$ cat src/rtl/par_pkg.sv
// Shared constants, types and reference parity helper for the receive-side
// parity checker.
package par_pkg;

  localparam int unsigned DEF_LANES = 4;
  localparam int unsigned DEF_W     = 8;

  typedef logic [DEF_LANES-1:0] lane_flags_t;

  typedef enum logic {RUN, HALT} state_e;

  // Per-lane parity mismatch for a default-geometry word.
  function automatic lane_flags_t lane_parity(
    input logic [DEF_LANES*DEF_W-1:0] data,
    input lane_flags_t                par,
    input logic                       odd
  );
    lane_flags_t res;
    res = '0;
    for (int unsigned i = 0; i < DEF_LANES; i++) begin
      res[i] = (^data[i*DEF_W +: DEF_W]) ^ par[i] ^ odd;
    end
    return res;
  endfunction

endpackage

$ cat src/rtl/par_lane_check.sv
// Combinational parity-mismatch and all-ones detection for one byte lane.
module par_lane_check #(
  parameter int unsigned W   = 8,
  parameter bit          ODD = 1'b0
) (
  input  logic [W-1:0] lane,
  input  logic         par,
  output logic         perr,
  output logic         all_ones
);

  always_comb begin
    perr     = (^lane) ^ par ^ ODD;
    all_ones = &lane;
  end

endmodule

$ cat src/rtl/par_check_unpack.sv
// Receive-side lane parity checker: one-stage registered output with
// handshakes, saturating error count, sticky flag and consecutive-error HALT.
module par_check_unpack
  import par_pkg::*;
#(
  parameter int unsigned LANES     = 4,
  parameter int unsigned W         = 8,
  parameter int unsigned CNT_W     = 16,
  parameter int unsigned ERR_LIMIT = 3,
  parameter bit          ODD       = 1'b0
) (
  input  logic                 clk,
  input  logic                 rst,
  input  logic                 in_valid,
  output logic                 in_ready,
  input  logic [LANES*W-1:0]   in_data,
  input  logic [LANES-1:0]     in_par,
  output logic                 out_valid,
  input  logic                 out_ready,
  output logic [LANES*W-1:0]   out_data,
  output logic [LANES-1:0]     out_perr,
  output logic [LANES-1:0]     out_all_ones,
  input  logic                 clr,
  output logic [CNT_W-1:0]     err_cnt,
  output logic                 err_sticky,
  output logic                 halted
);

  localparam int unsigned   CW      = $clog2(ERR_LIMIT + 1);
  localparam logic [CW-1:0] LIMIT   = CW'(ERR_LIMIT);
  localparam logic [CW-1:0] LAST_OK = CW'(ERR_LIMIT - 1);

  state_e           state, next_state;
  logic [CW-1:0]    cons_cnt;
  logic [LANES-1:0] perr, all_ones;
  logic             accept, word_err, count_err;

  for (genvar i = 0; i < LANES; i++) begin : g_lane
    par_lane_check #(
      .W   (W),
      .ODD (ODD)
    ) u_lane (
      .lane     (in_data[i*W +: W]),
      .par      (in_par[i]),
      .perr     (perr[i]),
      .all_ones (all_ones[i])
    );
  end

  always_comb begin
    next_state = state;
    in_ready   = (state == RUN) && (!out_valid || out_ready);
    accept     = in_valid && in_ready;
    word_err   = |perr;
    // A clear in the same cycle as an erroneous accept suppresses its accounting.
    count_err  = accept && word_err && !clr;
    if (clr) begin
      next_state = RUN;
    end else if (state == RUN && count_err && cons_cnt == LAST_OK) begin
      next_state = HALT;
    end
  end

  assign halted = (state == HALT);

  always_ff @(posedge clk) begin
    if (rst) begin
      state <= RUN;
    end else begin
      state <= next_state;
    end
  end

  always_ff @(posedge clk) begin
    if (rst || clr) begin
      cons_cnt   <= '0;
      err_cnt    <= '0;
      err_sticky <= 1'b0;
    end else if (accept) begin
      if (word_err) begin
        cons_cnt   <= (cons_cnt == LIMIT) ? LIMIT : cons_cnt + 1'b1;
        err_sticky <= 1'b1;
        if (err_cnt != '1) begin
          err_cnt <= err_cnt + 1'b1;
        end
      end else begin
        cons_cnt <= '0;
      end
    end
  end

  always_ff @(posedge clk) begin
    if (rst) begin
      out_valid    <= 1'b0;
      out_data     <= '0;
      out_perr     <= '0;
      out_all_ones <= '0;
    end else if (accept) begin
      out_valid    <= 1'b1;
      out_data     <= in_data;
      out_perr     <= perr;
      out_all_ones <= all_ones;
    end else if (out_ready) begin
      out_valid <= 1'b0;
    end
  end

endmodule

$ cat config.mk
export PLATFORM = asap7
export DESIGN_NAME = par_check_unpack
export DESIGN_NICKNAME = d
export VERILOG_FILES = /design/src/rtl/par_pkg.sv /design/src/rtl/par_lane_check.sv /design/src/rtl/par_check_unpack.sv
export SDC_FILE = /design/constraint.sdc
export NUM_CORES = 1
export LEC_CHECK = 0
export BUFFER_PORTS_ARGS = -buffer_cell BUFx4_ASAP7_75t_R
export CAP_MARGIN = 15
export CORE_ASPECT_RATIO = 0.7
export CORE_MARGIN = 3
export CORE_UTILIZATION = 55
export CORNER = BC
export CTS_BUF_LIST = BUFx4_ASAP7_75t_R BUFx8_ASAP7_75t_R
export DETAILED_ROUTE_END_ITERATION = 10
export GPL_TIMING_DRIVEN = 1
export PLACE_DENSITY = 0.87
export SLEW_MARGIN = 5
export SYNTH_ARGS = -nofsm -noshare
export SYNTH_HDL_FRONTEND = slang
export SYNTH_SLANG_ARGS = --single-unit
$ cat constraint.sdc
# times in ps, capacitances in fF
create_clock -name clk -period 270 [get_ports clk]
set_clock_uncertainty 10 [all_clocks]
set_input_delay 54 -clock clk [delete_from_list [all_inputs] [get_ports clk]]
set_output_delay 54 -clock clk [all_outputs]
set_load 10 [all_outputs]
==> Word level (Yosys, flattened, before mapping) <==
Index checks and enable logic that the tools add are counted.
{ "totals": {"reg_bits": 61, "out_inout_bits": 60, "word_cells": 45} }
{ "op_classes": {"addsub": 2, "n_eq_ne": 3, "mux": 4, "n_bitwise": 5, "n_reduce_logical": 23} }
{ "op_table": {"columns": ["op", "n"], "rows": [
  ["8-bit AND reduction", 4],
  ["8-bit XOR reduction", 4],
  ["16-bit by 1-bit adder with 16-bit output, second input constant", 1],
  ["16-bit inequality test, second input constant", 1],
  ["1-bit logical AND", 6],
  ["2-bit equality test, second input constant", 2],
  ["2-bit two-way mux", 2],
  ["4-bit OR reduction", 1],
  ["1-bit XOR", 4],
  ["3-bit AND reduction", 1],
  ["2-bit by 1-bit adder with 2-bit output, second input constant", 1],
  ["1-bit logical NOT", 2],
  ["1-bit logical OR", 2],
  ["1-bit two-way mux", 2],
  ["2-bit AND reduction", 1],
  ["2-bit nonzero test", 1],
  ["2-bit OR reduction", 1],
  ["1-bit inverter", 1]
]} }

==> Longest topological paths before layout <==
Gate-level depths: netlist of the first run.
{ "depth": {"word_depth": 8, "depth_mapped": 9, "mapped_depth_nobuf": 7} }

==> Modules after synthesis <==
From an unflattened synthesis of the first run, not the netlist that was laid out.
{ "unflattened": {"hier_cells": 328, "area_unflattened_um2": 44.032} }
{ "modules_own_cells": {"columns": ["mod", "n_inst", "cells_each", "area_per_inst_um2", "seq_area_each_um2"], "rows": [
  ["par_check_unpack", 1, 288, 37.675, 17.788],
  ["par_lane_check", 4, 10, 1.589, 0.000]
]} }

==> Worst setup path before layout of the first run <==
Ideal clock, no wire load.
{ "synth_path": {"path_kind": "register to register", "startpoint": "register state (netlist: halted)", "endpoint": "register err_cnt[14]", "setup_time_ps": 15.3, "t_arrival_ps": 235.4, "slack_ps": 9.2, "path_stages_with_launch": 7, "n_path_buf": 0, "path_cell_list": "DFFHQNx1 > INVx1 > NOR2x1 > NAND2x1 > OR3x1 > OR5x1 > AND3x1"} }
{ "synth_between": {"elab_chain_len": 4} }
{ "synth_rtl": {"columns": ["element", "line_no", "source"], "rows": [
  ["from (decl)", "par_check_unpack.sv:33", "state_e state, next_state;"],
  ["from (signal assigned)", "par_check_unpack.sv:70", "state <= next_state;"],
  ["1-bit inverter", "par_check_unpack.sv:52", "in_ready = (state == RUN) && (!out_valid || out_ready);"],
  ["1-bit logical AND", "par_check_unpack.sv:52", null],
  ["named net in_ready", "par_check_unpack.sv:15", "output logic in_ready,"],
  ["1-bit logical AND", "par_check_unpack.sv:53", "accept = in_valid && in_ready;"],
  ["3-bit AND reduction (no source line)", null, null],
  ["to (signal assigned)", "par_check_unpack.sv:84", "err_cnt <= err_cnt + 1'b1;"],
  ["to (decl)", "par_check_unpack.sv:24", "output logic [CNT_W-1:0] err_cnt,"]
]} }
The timed path passes the listed nets, and every way through them passes these cells.
A chain may end at the register's enable or synchronous reset.

==> Final worst setup path of the first run <==
{ "layout_path": {"startpoint": "register err_cnt[4]", "endpoint": "register err_cnt[3]"} }
{ "layout_between": {"elab_chain_len": 2} }
{ "layout_rtl": {"columns": ["element", "line_no", "source"], "rows": [
  ["16-bit inequality test", "par_check_unpack.sv:83", "if (err_cnt != '1) begin"],
  ["3-bit AND reduction (no source line)", null, null]
]} }
Every way passes these cells.

==> summary.txt, run 1 <==
Run status
  • Status: finished clean

Hold path
  • Hold WC Path Type: in2reg
  • Hold Path Depth: 3

Floorplan
  • Die W: roughly 17 microns
  • # IOs: between 100 and 150
  • Die area: 230 sq um
  • Die boundary height: 13.6 microns
  • Core area: 79.1 sq um
  • Cell Rows: 27
  • Starting density of the core: about 58%

STA
  • Peak Freq: approximately 3.9 GHz
  • Slew @ Worst Pin: approximately 90 ps
  • RSZ-0062 raised after global routing: false
  • Final period util: 96.0%
  • Hold WS: between 20 and 25 ps
  • Final setup viols: 0
  • Final Hold Fails: 0
  • Fin Setup TNS: 0 ps
  • Max Slew Vio Count: 0
  • Post-layout min period: 259 ps
  • Headroom to the max-slew limit: ~72%

Setup path
  • WP data required: around 300 ps
  • Startpoint types: flop
  • R2R depth: 7
  • Critical path's most frequent cell: OR3x1
  • Arr. time, crit path: roughly 290 ps
  • CP Buf/Inv Count: 0
  • Max stage delay on crit path: 45 ps
  • CP cell instances: OR5x1 > OR3x1 > OR3x1 > OR3x1 > AND5x1 > NAND2x1 > AND3x2
  • CP max-delay cell: OR3x1
  • CP Depth: 7
  • CP max FO: 12
  • Delay-heaviest family, CP: simple AND/OR/NAND/NOR gates
  • CP endpoint kind: flop
  • Setup Crit Path Kind: reg2reg

Route
  • Routed WL: 1.14 mm
  • Via Count: about 3500
  • First-pass DRT Iterations: 4
  • Avg WL per Cell: between 2 and 2.5 microns
  • # DRC: 0
  • Via density per instance: 6.73
  • Post-route ant nets: 0
  • Initial drt markers: approximately 120

Pwr
  • Clock share of power: 22.9%
  • Worst VDD drop: slightly below 0.006 V
  • Combinational share of power: a little under two fifths
  • Sw Pwr: 294 uW
  • Pleak: 40.9 nW
  • Seq pwr share: about two fifths
  • Internal Power: 639 uW
  • Switching fraction of total power: between 30% and 40%
  • Pwr dens: between 15000 and 20000 nW/um^2

Cells and area
  • Post-Route Utilization: approximately 74%
  • Area grow syn2layout: 27.6%
  • Share of layout cells above drive strength 1: about 53%
  • Diodes inserted: 0
  • Final #Nets: just over 500

CTS
  • CTS tree: built
  • Num Clock Sinks: just over 60
  • H-Tree Level Count: 3
  • CTS Buf Count: 9
  • Max Root-Sink Buffers: 2
  • # Post-CTS Setup Buffers: 0
  • CTS clk-pin slew, worst paths: 15 ps
  • CTS root buffer: BUFx4
  • Skew-Pair Late Insertion Delay: about 45 ps
  • Cts hold-fix bufs: 0
  • Post-cts sizing count: 0

Global routing
  • Largest net degree at the start of global routing: 45
  • Number of global-route vias before repair: 3319
  • Total GRT Usage: between 5 and 6%
  • Grt total ovfl: 0
  • First-pass GRT wire length: ~1.7 mm

Synth
  • Simple logic cell fraction of the synthesized area: 21.9%
  • Ys Warns: 1
  • Cell Area, Synth: around 46 sq um
  • Syn_nets: between 300 and 400
  • Largest family of logic cells by synthesized area: simple AND/OR/NAND/NOR gates
  • Cells after synthesis: between 300 and 400
  • Post-synthesis adder-cell area fraction: 0%
  • Mapped Avg Cell Area: 0.128 sq um
  • Compound-gate portion of the synthesized area: between 15 and 20%
  • Xor/xnor cell area share of the yosys netlist: between 10% and 20%
  • Flops & latches, synth: between 60 and 70
  • Synth cell types: 26
  • Seq/Total Area, Yosys: around two fifths

Flow run
  • Max-cap viol count: 0

Placement
  • Buffers on Ports: 100
  • Final Wtd Congestion: ~0.55
  • Post-DP HPWL: roughly 920 microns
[final timing paths]
| check | from | endpoint | slack [ps] |
|---|---|---|---|
| worst max-delay path | err_cnt[4]$_SDFFE_PP0P_ | err_cnt[3]$_SDFFE_PP0P_ | 11 |
| worst min-delay path | rst | err_cnt[15]$_SDFFE_PP0P_ | 23 |
| worst max register to register | err_cnt[4]$_SDFFE_PP0P_ | err_cnt[3]$_SDFFE_PP0P_ | 11 |
| worst min register to register | err_cnt[15]$_SDFFE_PP0P_ | err_cnt[15]$_SDFFE_PP0P_ | 32 |
[power groups by stage]
stage               combinational [mW]  clock, mW  sequential, mW
floorplan                        0.259          0           0.385
global placement                 0.344          0           0.385
detailed placement               0.346          0           0.386
CTS                              0.348      0.214           0.375
global route                     0.358      0.226           0.376
finish                           0.345      0.213           0.375
[cell families (layout without fill, tap and decap cells)]
family | count (synthesis) | count (layout)
compound gates | 72 | 72
simple gates | 107 | 107
buf+inv | 80 | 186
flops | 61 | 61
xor+xnor | 36 | 36
[state kept, by name, indices dropped and copies added, names as in the netlist]
name	flops
halted	1
out_all_ones	4
out_data	32
err_cnt	16
out_perr	4
out_valid	1
cons_cnt	2
err_sticky	1
[layer usage]
layer,vias up,track usage (%),wire length (microns)
M2,1777,11.5,387
M6,0,0,0
M5,2,2.98,96
M7,-,0,0
M3,251,9.62,440
M1,1378,-,-
M4,65,5.62,213
[final cells by class]
cell class / instances / area, sq um
flip-flops and latches: 61 / 17.8
inverters: 62 / 2.71
well taps: 54 / 1.57
fillers: 400 / 20.8
clock buffers: 11 / 1.20
multi-input cells: 215 / 23.6
repair buffers: 113 / 11.5
[worst register-to-register path, delay by kind of cell, from the launching register on]
kind	cells	stage delay (ps)
flip-flops	1	39
AND/OR/NAND/NOR	7	202
[cells in the mapped netlist]
cell type / count / area, sq um
AND5x1: 2 / 0.233
BUFx6f: 2 / 0.292
NAND2x1: 12 / 1.05
OR3x1: 6 / 0.525
AO21x1: 22 / 1.92
AND3x2: 11 / 1.12
XOR2x2: 8 / 1.28
XNOR2x2: 21 / 3.37
OA21x2: 4 / 0.408
OR2x2: 33 / 2.89
NOR2x1: 10 / 0.875
INVx1: 62 / 2.71
DFFHQNx1: 61 / 17.8
OA211x2: 42 / 4.90
XNOR2x1: 7 / 1.22
OR5x1: 2 / 0.233
OR4x1: 5 / 0.510
AOI21x1: 2 / 0.233
AND4x2: 1 / 0.117
AND3x1: 8 / 0.700
BUFx2: 15 / 1.09
AND2x2: 3 / 0.262
AND4x1: 13 / 1.33
BUFx12f: 1 / 0.262
OAI21x1: 2 / 0.233
NOR3x1: 1 / 0.160
[per-stage QoR]
stage | area, sq um | setup WS [ps] | cells | power, mW
after floorplan | 45.7 | 9.23 | 356 | 0.644
after global placement | 57.2 | 0.678 | 505 | 0.730
after detailed placement | 57.2 | -2.33 | 505 | 0.732
after CTS | 58.4 | 13.2 | 516 | 0.937
after global routing | 58.4 | 6.17 | 516 | 0.960
final | 58.4 | 10.8 | 516 | 0.934
[cells in the final DEF, fill, tap and decap left out, drive strengths merged]
| cell | netlist | final |
|---|---|---|
| AND2 | 3 | 3 |
| AND3 | 19 | 19 |
| AND4 | 14 | 14 |
| AND5 | 2 | 2 |
| AO21 | 22 | 22 |
| AOI21 | 2 | 2 |
| BUF | 18 | 124 |
| DFFHQN | 61 | 61 |
| INV | 62 | 62 |
| NAND2 | 12 | 12 |
| NOR2 | 10 | 10 |
| NOR3 | 1 | 1 |
| OA21 | 4 | 4 |
| OA211 | 42 | 42 |
| OAI21 | 2 | 2 |
| OR2 | 33 | 33 |
| OR3 | 6 | 6 |
| OR4 | 5 | 5 |
| OR5 | 2 | 2 |
| XNOR2 | 28 | 28 |
| XOR2 | 8 | 8 |
Power figures use the tool's default switching activity.
==> inputs of run 2 (changes only) <==
--- a/config.mk
+++ b/config.mk
@@ -9,13 +9,15 @@
 export CAP_MARGIN = 15
 export CORE_ASPECT_RATIO = 0.7
 export CORE_MARGIN = 3
-export CORE_UTILIZATION = 55
+export CORE_UTILIZATION = 54
 export CORNER = BC
 export CTS_BUF_LIST = BUFx4_ASAP7_75t_R BUFx8_ASAP7_75t_R
 export DETAILED_ROUTE_END_ITERATION = 10
 export GPL_TIMING_DRIVEN = 1
-export PLACE_DENSITY = 0.87
+export PLACE_DENSITY = 0.86
 export SLEW_MARGIN = 5
 export SYNTH_ARGS = -nofsm -noshare
 export SYNTH_HDL_FRONTEND = slang
+export SYNTH_HIERARCHICAL = 1
+export SYNTH_MINIMUM_KEEP_SIZE = 0
 export SYNTH_SLANG_ARGS = --single-unit
==> summary.txt, run 2 <==
Cells and area
  • Share of layout cells above drive strength 1: 57.9% (+4.4 points)
  • Commonest non-fill, non-tap cell in the layout: BUFx4
  • # fillers: 412 (+3.0%)
  • Largest regs: out_data (32), err_cnt (16)
  • Biggest register: out_data
  • Diodes inserted: 0 (unchanged)
  • Final Non-Filler Cells: 503 (-2.5%)
  • Area grow syn2layout: 32.3%
  • Final instance area: 58.3 sq um (-0.17%)
  • Largest register FFs: 32 (unchanged)
  • Multi-input gate area in the final layout: 22.4 sq um (-4.8%)
  • Final #Nets: 485 (-3.6%)
  • Register Area: 17.8 sq um (unchanged)
  • Commonest non-fill, non-tap cells in the layout: 110 x BUFx4, 62 x INVx1, 61 x DFFHQNx1
  • Post-Route Utilization: 74.4% (+0.61 points)

Floorplan
  • Die area: 228 sq um (-1.2%)
  • Cell Rows: 27 (unchanged)
  • Core area: 78.3 sq um (-1.0%)
  • Starting density of the core: 56.2% (-1.6 points)
  • Die W: 16.8 microns (-0.62%)
  • # IOs: 101 (unchanged)
  • Die boundary height: 13.6 microns (-0.54%)

Placement
  • Dpl cells: 487 (-3.6%)
  • Post-placement cell area: 56.5 sq um (-1.2%)
  • Final Wtd Congestion: 0.546 (-0.38%)
  • Pre-CTS WS: -24.8 ps (-22.5 ps)
  • Buffers on Ports: 100 (unchanged)
  • Post-DP HPWL: 882 microns (-4.2%)

STA
  • Final setup viols: 0 (unchanged)
  • Peak Freq: 4.09 GHz (+5.9%)
  • Final Hold Fails: 0 (unchanged)
  • RSZ-0062 raised after global routing: false
  • Headroom to the max-slew limit: 69.0% (-2.8 points)
  • Slack of the critical path: 25.3 ps (+14.5 ps)
  • Final period util: 90.6% (-5.4 points)
  • Post-layout min period: 245 ps (-14.5 ps)
  • Max Slew Vio Count: 0 (unchanged)
  • Slew @ Worst Pin: 99.2 ps (+8.86 ps)

Global routing
  • First-pass GRT wire length: 1.66 mm (-2.8%)
  • M2 Track Usage GR: 10.6% (-0.96 points)
  • Largest net degree at the start of global routing: 43 (-4.4%)
  • Number of global-route vias before repair: 3133 (-5.6%)
  • Grt peak-use layer: M2
  • Grt total ovfl: 0 (unchanged)
  • M3 global-route usage: 10.4% (+0.79 points)
  • Total GRT Usage: 5.76% (-0.22 points)
  • M4 GRT Util: 4.23% (-1.4 points)

Setup path
  • Setup Crit Path Kind: in2reg
  • R2R depth: 5 (-2)
  • Startpoint types: primary input
  • Arr. time, crit path: 271 ps (-16 ps)
  • WP data required: 296 ps (about the same)
  • CP endpoint kind: flop
  • CP max FO: 5 (-7)

Synth
  • Seq/Total Area, Yosys: 40.4% (+1.5 points)
  • Synth area leader: DFFHQNx1
  • Mapped Avg Cell Area: 0.134 sq um (+4.5%)
  • Main area contributors after synthesis: DFFHQNx1 40%, OA211x2 13%, OR2x2 8.1%, XNOR2x1 7.9%, INVx1 6.2%
  • Count leader, synth: INVx1
  • Cell Area, Synth: 44.0 sq um (-3.7%)
  • Synth cell types: 29 (+12%)
  • Syn_nets: 369 (-7.1%)
  • Area share of the largest cell type after synthesis: 40.4% (+1.5 points)
  • Ys Warns: 36 (+35)
  • Cells after synthesis: 328 (-7.9%)
  • Top cell types by occurrence after synthesis: 62 x INVx1, 61 x DFFHQNx1, 48 x OA211x2
  • Flops & latches, synth: 61 (unchanged)
  • Ys async rst share: 0% (unchanged)
  • Ys flop type: DFFHQNx1

Route
  • # DRC: 0 (unchanged)
  • Post-route ant nets: 0 (unchanged)
  • Avg WL per Cell: 2.15 microns (-2.5%)
  • First-pass DRT Iterations: 4 (unchanged)
  • Routed WL: 1.08 mm (-4.9%)
  • Via density per instance: 6.50 (-3.5%)
  • Initial drt markers: 106 (-12%)
  • Via Count: 3267 (-5.9%)

CTS
  • Num Clock Sinks: 61 (unchanged)
  • Max Root-Sink Buffers: 2 (unchanged)
  • CTS tree: built
  • # Post-CTS Setup Buffers: 0 (unchanged)
  • CTS Buf Count: 9 (unchanged)
  • Skew-Pair Late Insertion Delay: 45 ps (about the same)
  • Post-cts sizing count: 0 (unchanged)
  • CTS root buffer: BUFx4
  • H-Tree Level Count: 3 (unchanged)
  • CTS clk-pin slew, worst paths: 15 ps (about the same)
  • Cts hold-fix bufs: 0 (unchanged)

Pwr
  • Pwr dens: 16300 nW/um^2 (+2.0%)
  • Pleak: 39.8 nW (-2.5%)
  • Worst VDD drop: 0.00808 V (+38%)

Flow run
  • Max-cap viol count: 0 (unchanged)

Hold path
  • Hold WC Path Type: in2reg
  • Hold Path Depth: 2 (-1)

Run status
  • Status: finished clean
## run 2: cell count changes in the layout (fill, tap and decap cells not counted), moves of 6 or more
cell | previous run | this run
OA211x2 | 42 | 48
AO21x1 | 22 | 2
XNOR2x2 | 21 | 7
BUFx3 | 10 | 17
OAI21x1 | 2 | 9
AND4x1 | 13 | 0
AND3x2 | 11 | 1
NAND2x1 | 12 | 4
XNOR2x1 | 7 | 20
OR2x2 | 33 | 41
## run 2: cells by family (layout without fill, tap and decap cells)
group	Yosys count	after routing	synth area share, %
XOR/XNOR	35	35	13.4
AO/OA/AOI/OAI	69	69	18.6
AND/OR/NAND/NOR	87	87	18.9
buffers and inverters	76	197	8.64
flip-flops	61	61	40.4
## run 2: routing by layer
metal | wire length [microns] | vias up
M7 | 0 | -
M6 | 0 | 0
M5 | 108 | 0
M4 | 154 | 78
M3 | 461 | 214
M2 | 357 | 1691
M1 | - | 1284
## run 2: final timing paths
path / start / slack [ps] / end
worst max-delay path: in_data[21] / 25 / err_cnt[9]$_SDFFE_PP0P_
worst min-delay path: clr / 9 / err_cnt[15]$_SDFFE_PP0P_
worst max register to register: err_cnt[0]$_SDFFE_PP0P_ / 51 / err_cnt[0]$_SDFFE_PP0P_
worst min register to register: err_cnt[4]$_SDFFE_PP0P_ / 30 / err_cnt[4]$_SDFFE_PP0P_
## run 2: critical path: stages
cell and delay [ps]:
BUFx4 18, XNOR2x1 17, XNOR2x1 18, XNOR2x1 18, XNOR2x1 18, OR4x1 37
NAND2x1 25, NOR3x1 19, BUFx6f 18, NAND2x1 7, AND3x1 19
## run 2: per-stage QoR
step                setup TNS, ps  total power, mW  hold WS (ps)
finish                          0            0.950          8.87
global route                    0            0.976          7.49
global placement             -219            0.694          30.0
floorplan                       0            0.609          28.7
detailed placement           -243            0.696          30.4
CTS                             0            0.956          8.47
## run 2: report_power, final
| part | switching (mW) | internal, mW |
|---|---|---|
| Combinational | 0.162 | 0.145 |
| Clock | 0.125 | 0.143 |
| Sequential | 0.00785 | 0.367 |
## run 2: area by class of cell
| cell class | count | share of cell area (%) |
|---|---|---|
| tap | 54 | 2.70 |
| sequential | 61 | 30.5 |
| timing repair buffer | 119 | 20.6 |
| multi-input combinational | 191 | 38.5 |
| clock buffer | 13 | 2.65 |
| inverter | 62 | 4.65 |
| clock inverter | 3 | 0.375 |
==> inputs of run 3 (changes only) <==
--- a/config.mk
+++ b/config.mk
@@ -6,7 +6,7 @@
 export NUM_CORES = 1
 export LEC_CHECK = 0
 export BUFFER_PORTS_ARGS = -buffer_cell BUFx4_ASAP7_75t_R
-export CAP_MARGIN = 15
+export CAP_MARGIN = 20
 export CORE_ASPECT_RATIO = 0.7
 export CORE_MARGIN = 3
 export CORE_UTILIZATION = 54
==> constraint.sdc (replaced) <==
# times in ps, capacitances in fF
create_clock -name clk -period 269 [get_ports clk]
set_clock_uncertainty 10 [all_clocks]
set_input_delay 53.8 -clock clk [delete_from_list [all_inputs] [get_ports clk]]
set_output_delay 53.8 -clock clk [all_outputs]
set_load 10 [all_outputs]
==> summary.txt, run 3 (same netlist as run 2, synthesis figures left out) <==
STA
  • Peak Freq: a little over 4 GHz
  • Hold WS: 9.66 ps (+0.787 ps)
  • Max Slew Vio Count: 0 (unchanged)
  • Slew @ Worst Pin: 92.3 ps (-6.93 ps)
  • Post-layout min period: approximately 240 ps
  • Final setup viols: 0 (unchanged)
  • Headroom to the max-slew limit: 71.2% (+2.2 points)
  • RSZ-0062 raised after global routing: false
  • Fin Setup TNS: 0 ps (unchanged)
  • Final Hold Fails: 0 (unchanged)
  • Final period util: approximately nine tenths

Global routing
  • Largest net degree at the start of global routing: 43 (unchanged)
  • Total GRT Usage: 5.74% (-0.020 points)
  • First-pass GRT wire length: 1.66 mm (-0.42%)
  • Number of global-route vias before repair: 3117 (-0.51%)
  • Grt total ovfl: 0 (unchanged)

Floorplan
  • Die area: 228 sq um (unchanged)
  • Die W: 16.8 microns (unchanged)
  • Die boundary height: 13.6 microns (unchanged)
  • Core area: 78.3 sq um (unchanged)
  • Cell Rows: 27 (unchanged)
  • # IOs: 101 (unchanged)
  • Starting density of the core: 56.2% (unchanged)

Setup path
  • CP max FO: 5 (unchanged)
  • R2R depth: 5 (unchanged)
  • CP endpoint kind: flop
  • R2R Setup Slk: 48 ps (-3 ps)
  • Setup Crit Path Kind: in2reg
  • Worst r2r src: err_cnt[1]$_SDFFE_PP0P_
  • Startpoint types: primary input
  • WP data required: 296 ps (about the same)
  • Arr. time, crit path: 271 ps (about the same)
  • Capturing point of the worst reg2reg path: err_cnt[0]$_SDFFE_PP0P_

Cells and area
  • Largest register FFs: 32 (unchanged)
  • Commonest non-fill, non-tap cell in the layout: BUFx4
  • Area grow syn2layout: 32.0%
  • Share of layout cells above drive strength 1: 57.9% (unchanged)
  • Diodes inserted: 0 (unchanged)
  • Largest regs: out_data (32), err_cnt (16)
  • Commonest non-fill, non-tap cells in the layout: 110 x BUFx4, 62 x INVx1, 61 x DFFHQNx1
  • Final #Nets: 485 (unchanged)
  • Biggest register: out_data

Pwr
  • Pwr dens: 16100 nW/um^2 (-1.2%)
  • Worst VDD drop: 0.00722 V (-11%)
  • Switching fraction of total power: 31.5% (+0.45 points)
  • Internal Power: 642 uW (-2.0%)
  • Seq pwr share: 40.2% (+0.7 points)
  • Power consumption: 937 uW (-1.4%)
  • Clock share of power: 26.9% (-1.3 points)
  • Sw Pwr: 295 uW (about the same)
  • Pleak: 39.7 nW (-0.34%)
  • Combinational share of power: 33.0% (+0.6 points)

Route
  • # DRC: 0 (unchanged)
  • Routed wl M3: 465 microns (+0.87%)
  • First-pass DRT Iterations: 3 (-1)
  • Via Count: 3269 (+0.061%)
  • Routed WL: 1.09 mm (+0.37%)
  • Via density per instance: 6.50 (about the same)
  • M2 WL: 352 microns (-1.4%)
  • Post-route ant nets: 0 (unchanged)
  • Routed wl M4: 159 microns (+3.2%)
  • Avg WL per Cell: 2.16 microns (+0.37%)
  • Initial drt markers: 80 (-25%)

CTS
  • Cts hold-fix bufs: 0 (unchanged)
  • CTS Buf Count: 9 (unchanged)
  • Skew-Pair Late Insertion Delay: 46 ps (about the same)
  • CTS clk-pin slew, worst paths: 15 ps (about the same)
  • Max Root-Sink Buffers: 2 (unchanged)
  • CTS root buffer: BUFx4
  • Num Clock Sinks: 61 (unchanged)
  • # Post-CTS Setup Buffers: 0 (unchanged)
  • H-Tree Level Count: 3 (unchanged)
  • Post-cts sizing count: 0 (unchanged)
  • CTS tree: built

Placement
  • Post-DP HPWL: 887 microns (+0.58%)
  • Buffers on Ports: 100 (unchanged)
  • Final Wtd Congestion: 0.546 (about the same)

Hold path
  • Hold Path Origin: clr
  • Hold Path Depth: 2 (unchanged)
  • Hold EP: err_cnt[15]$_SDFFE_PP0P_
  • Hold WC Path Type: in2reg

Run status
  • Status: finished clean

Flow run
  • Max-cap viol count: 0 (unchanged)
run 3: power groups by stage:
stage	Sequential [mW]	Combinational, mW	Clock [mW]
3_5_place_dp	0.388	0.311	0
6_report	0.376	0.309	0.252
2_1_floorplan	0.387	0.224	0
5_1_grt	0.377	0.320	0.267
4_1_cts	0.377	0.312	0.256
3_3_place_gp	0.387	0.309	0
run 3: cell type report:
cell class	count	area, sq um
Timing Repair Buffer	119	12.0
Sequential cell	61	17.8
Clock inverter	4	0.262
Tap cell	54	1.57
Fill cell	404	20.2
Multi-Input combinational cell	191	22.4
Clock buffer	12	1.37
Inverter	62	2.71
run 3: metrics by stage:
| step | cell area (sq um) | utilization [%] | std cells | setup slack [ps] |
|---|---|---|---|---|
| 2_1_floorplan | 44.0 | - | 328 | 1.29 |
| 3_3_place_gp | 56.5 | 72.1 | 487 | -23.6 |
| 3_5_place_dp | 56.5 | 72.1 | 487 | -26.2 |
| 4_1_cts | 58.1 | 74.2 | 503 | 26.3 |
| 5_1_grt | 58.1 | 74.2 | 503 | 22.1 |
| 6_report | 58.1 | 74.2 | 503 | 24.9 |
run 3: metal layers:
metal | vias up | GRT usage, % | part of all wire (%)
M1 | 1281 | - | -
M4 | 81 | 4.20 | 15
M5 | 0 | 3.15 | 10
M6 | 0 | 0 | 0
M2 | 1704 | 10.7 | 32
M3 | 203 | 10.4 | 43
M7 | - | 0 | 0
run 3: worst max-delay path by stage:
stage	startpoint	to	slack (ps)	depth (start not counted)
4_1_cts	in_data[21]	err_cnt[9]$_SDFFE_PP0P_	26	11
5_1_grt	in_data[21]	err_cnt[15]$_SDFFE_PP0P_	22	10
3_3_place_gp	in_data[20]	err_cnt[9]$_SDFFE_PP0P_	-24	11
3_5_place_dp	in_data[21]	err_cnt[9]$_SDFFE_PP0P_	-26	11
6_report	in_data[20]	err_cnt[9]$_SDFFE_PP0P_	25	11
2_1_floorplan	in_data[17]	err_cnt[8]$_SDFFE_PP0P_	1	9
run 3: worst max-delay path: stages:
cell and delay [ps]:
BUFx4 18, XNOR2x1 17, XNOR2x1 18, XNOR2x1 18
XNOR2x1 18, OR4x1 37, NAND2x1 25, NOR3x1 19
BUFx6f 18, NAND2x1 7, AND3x1 19
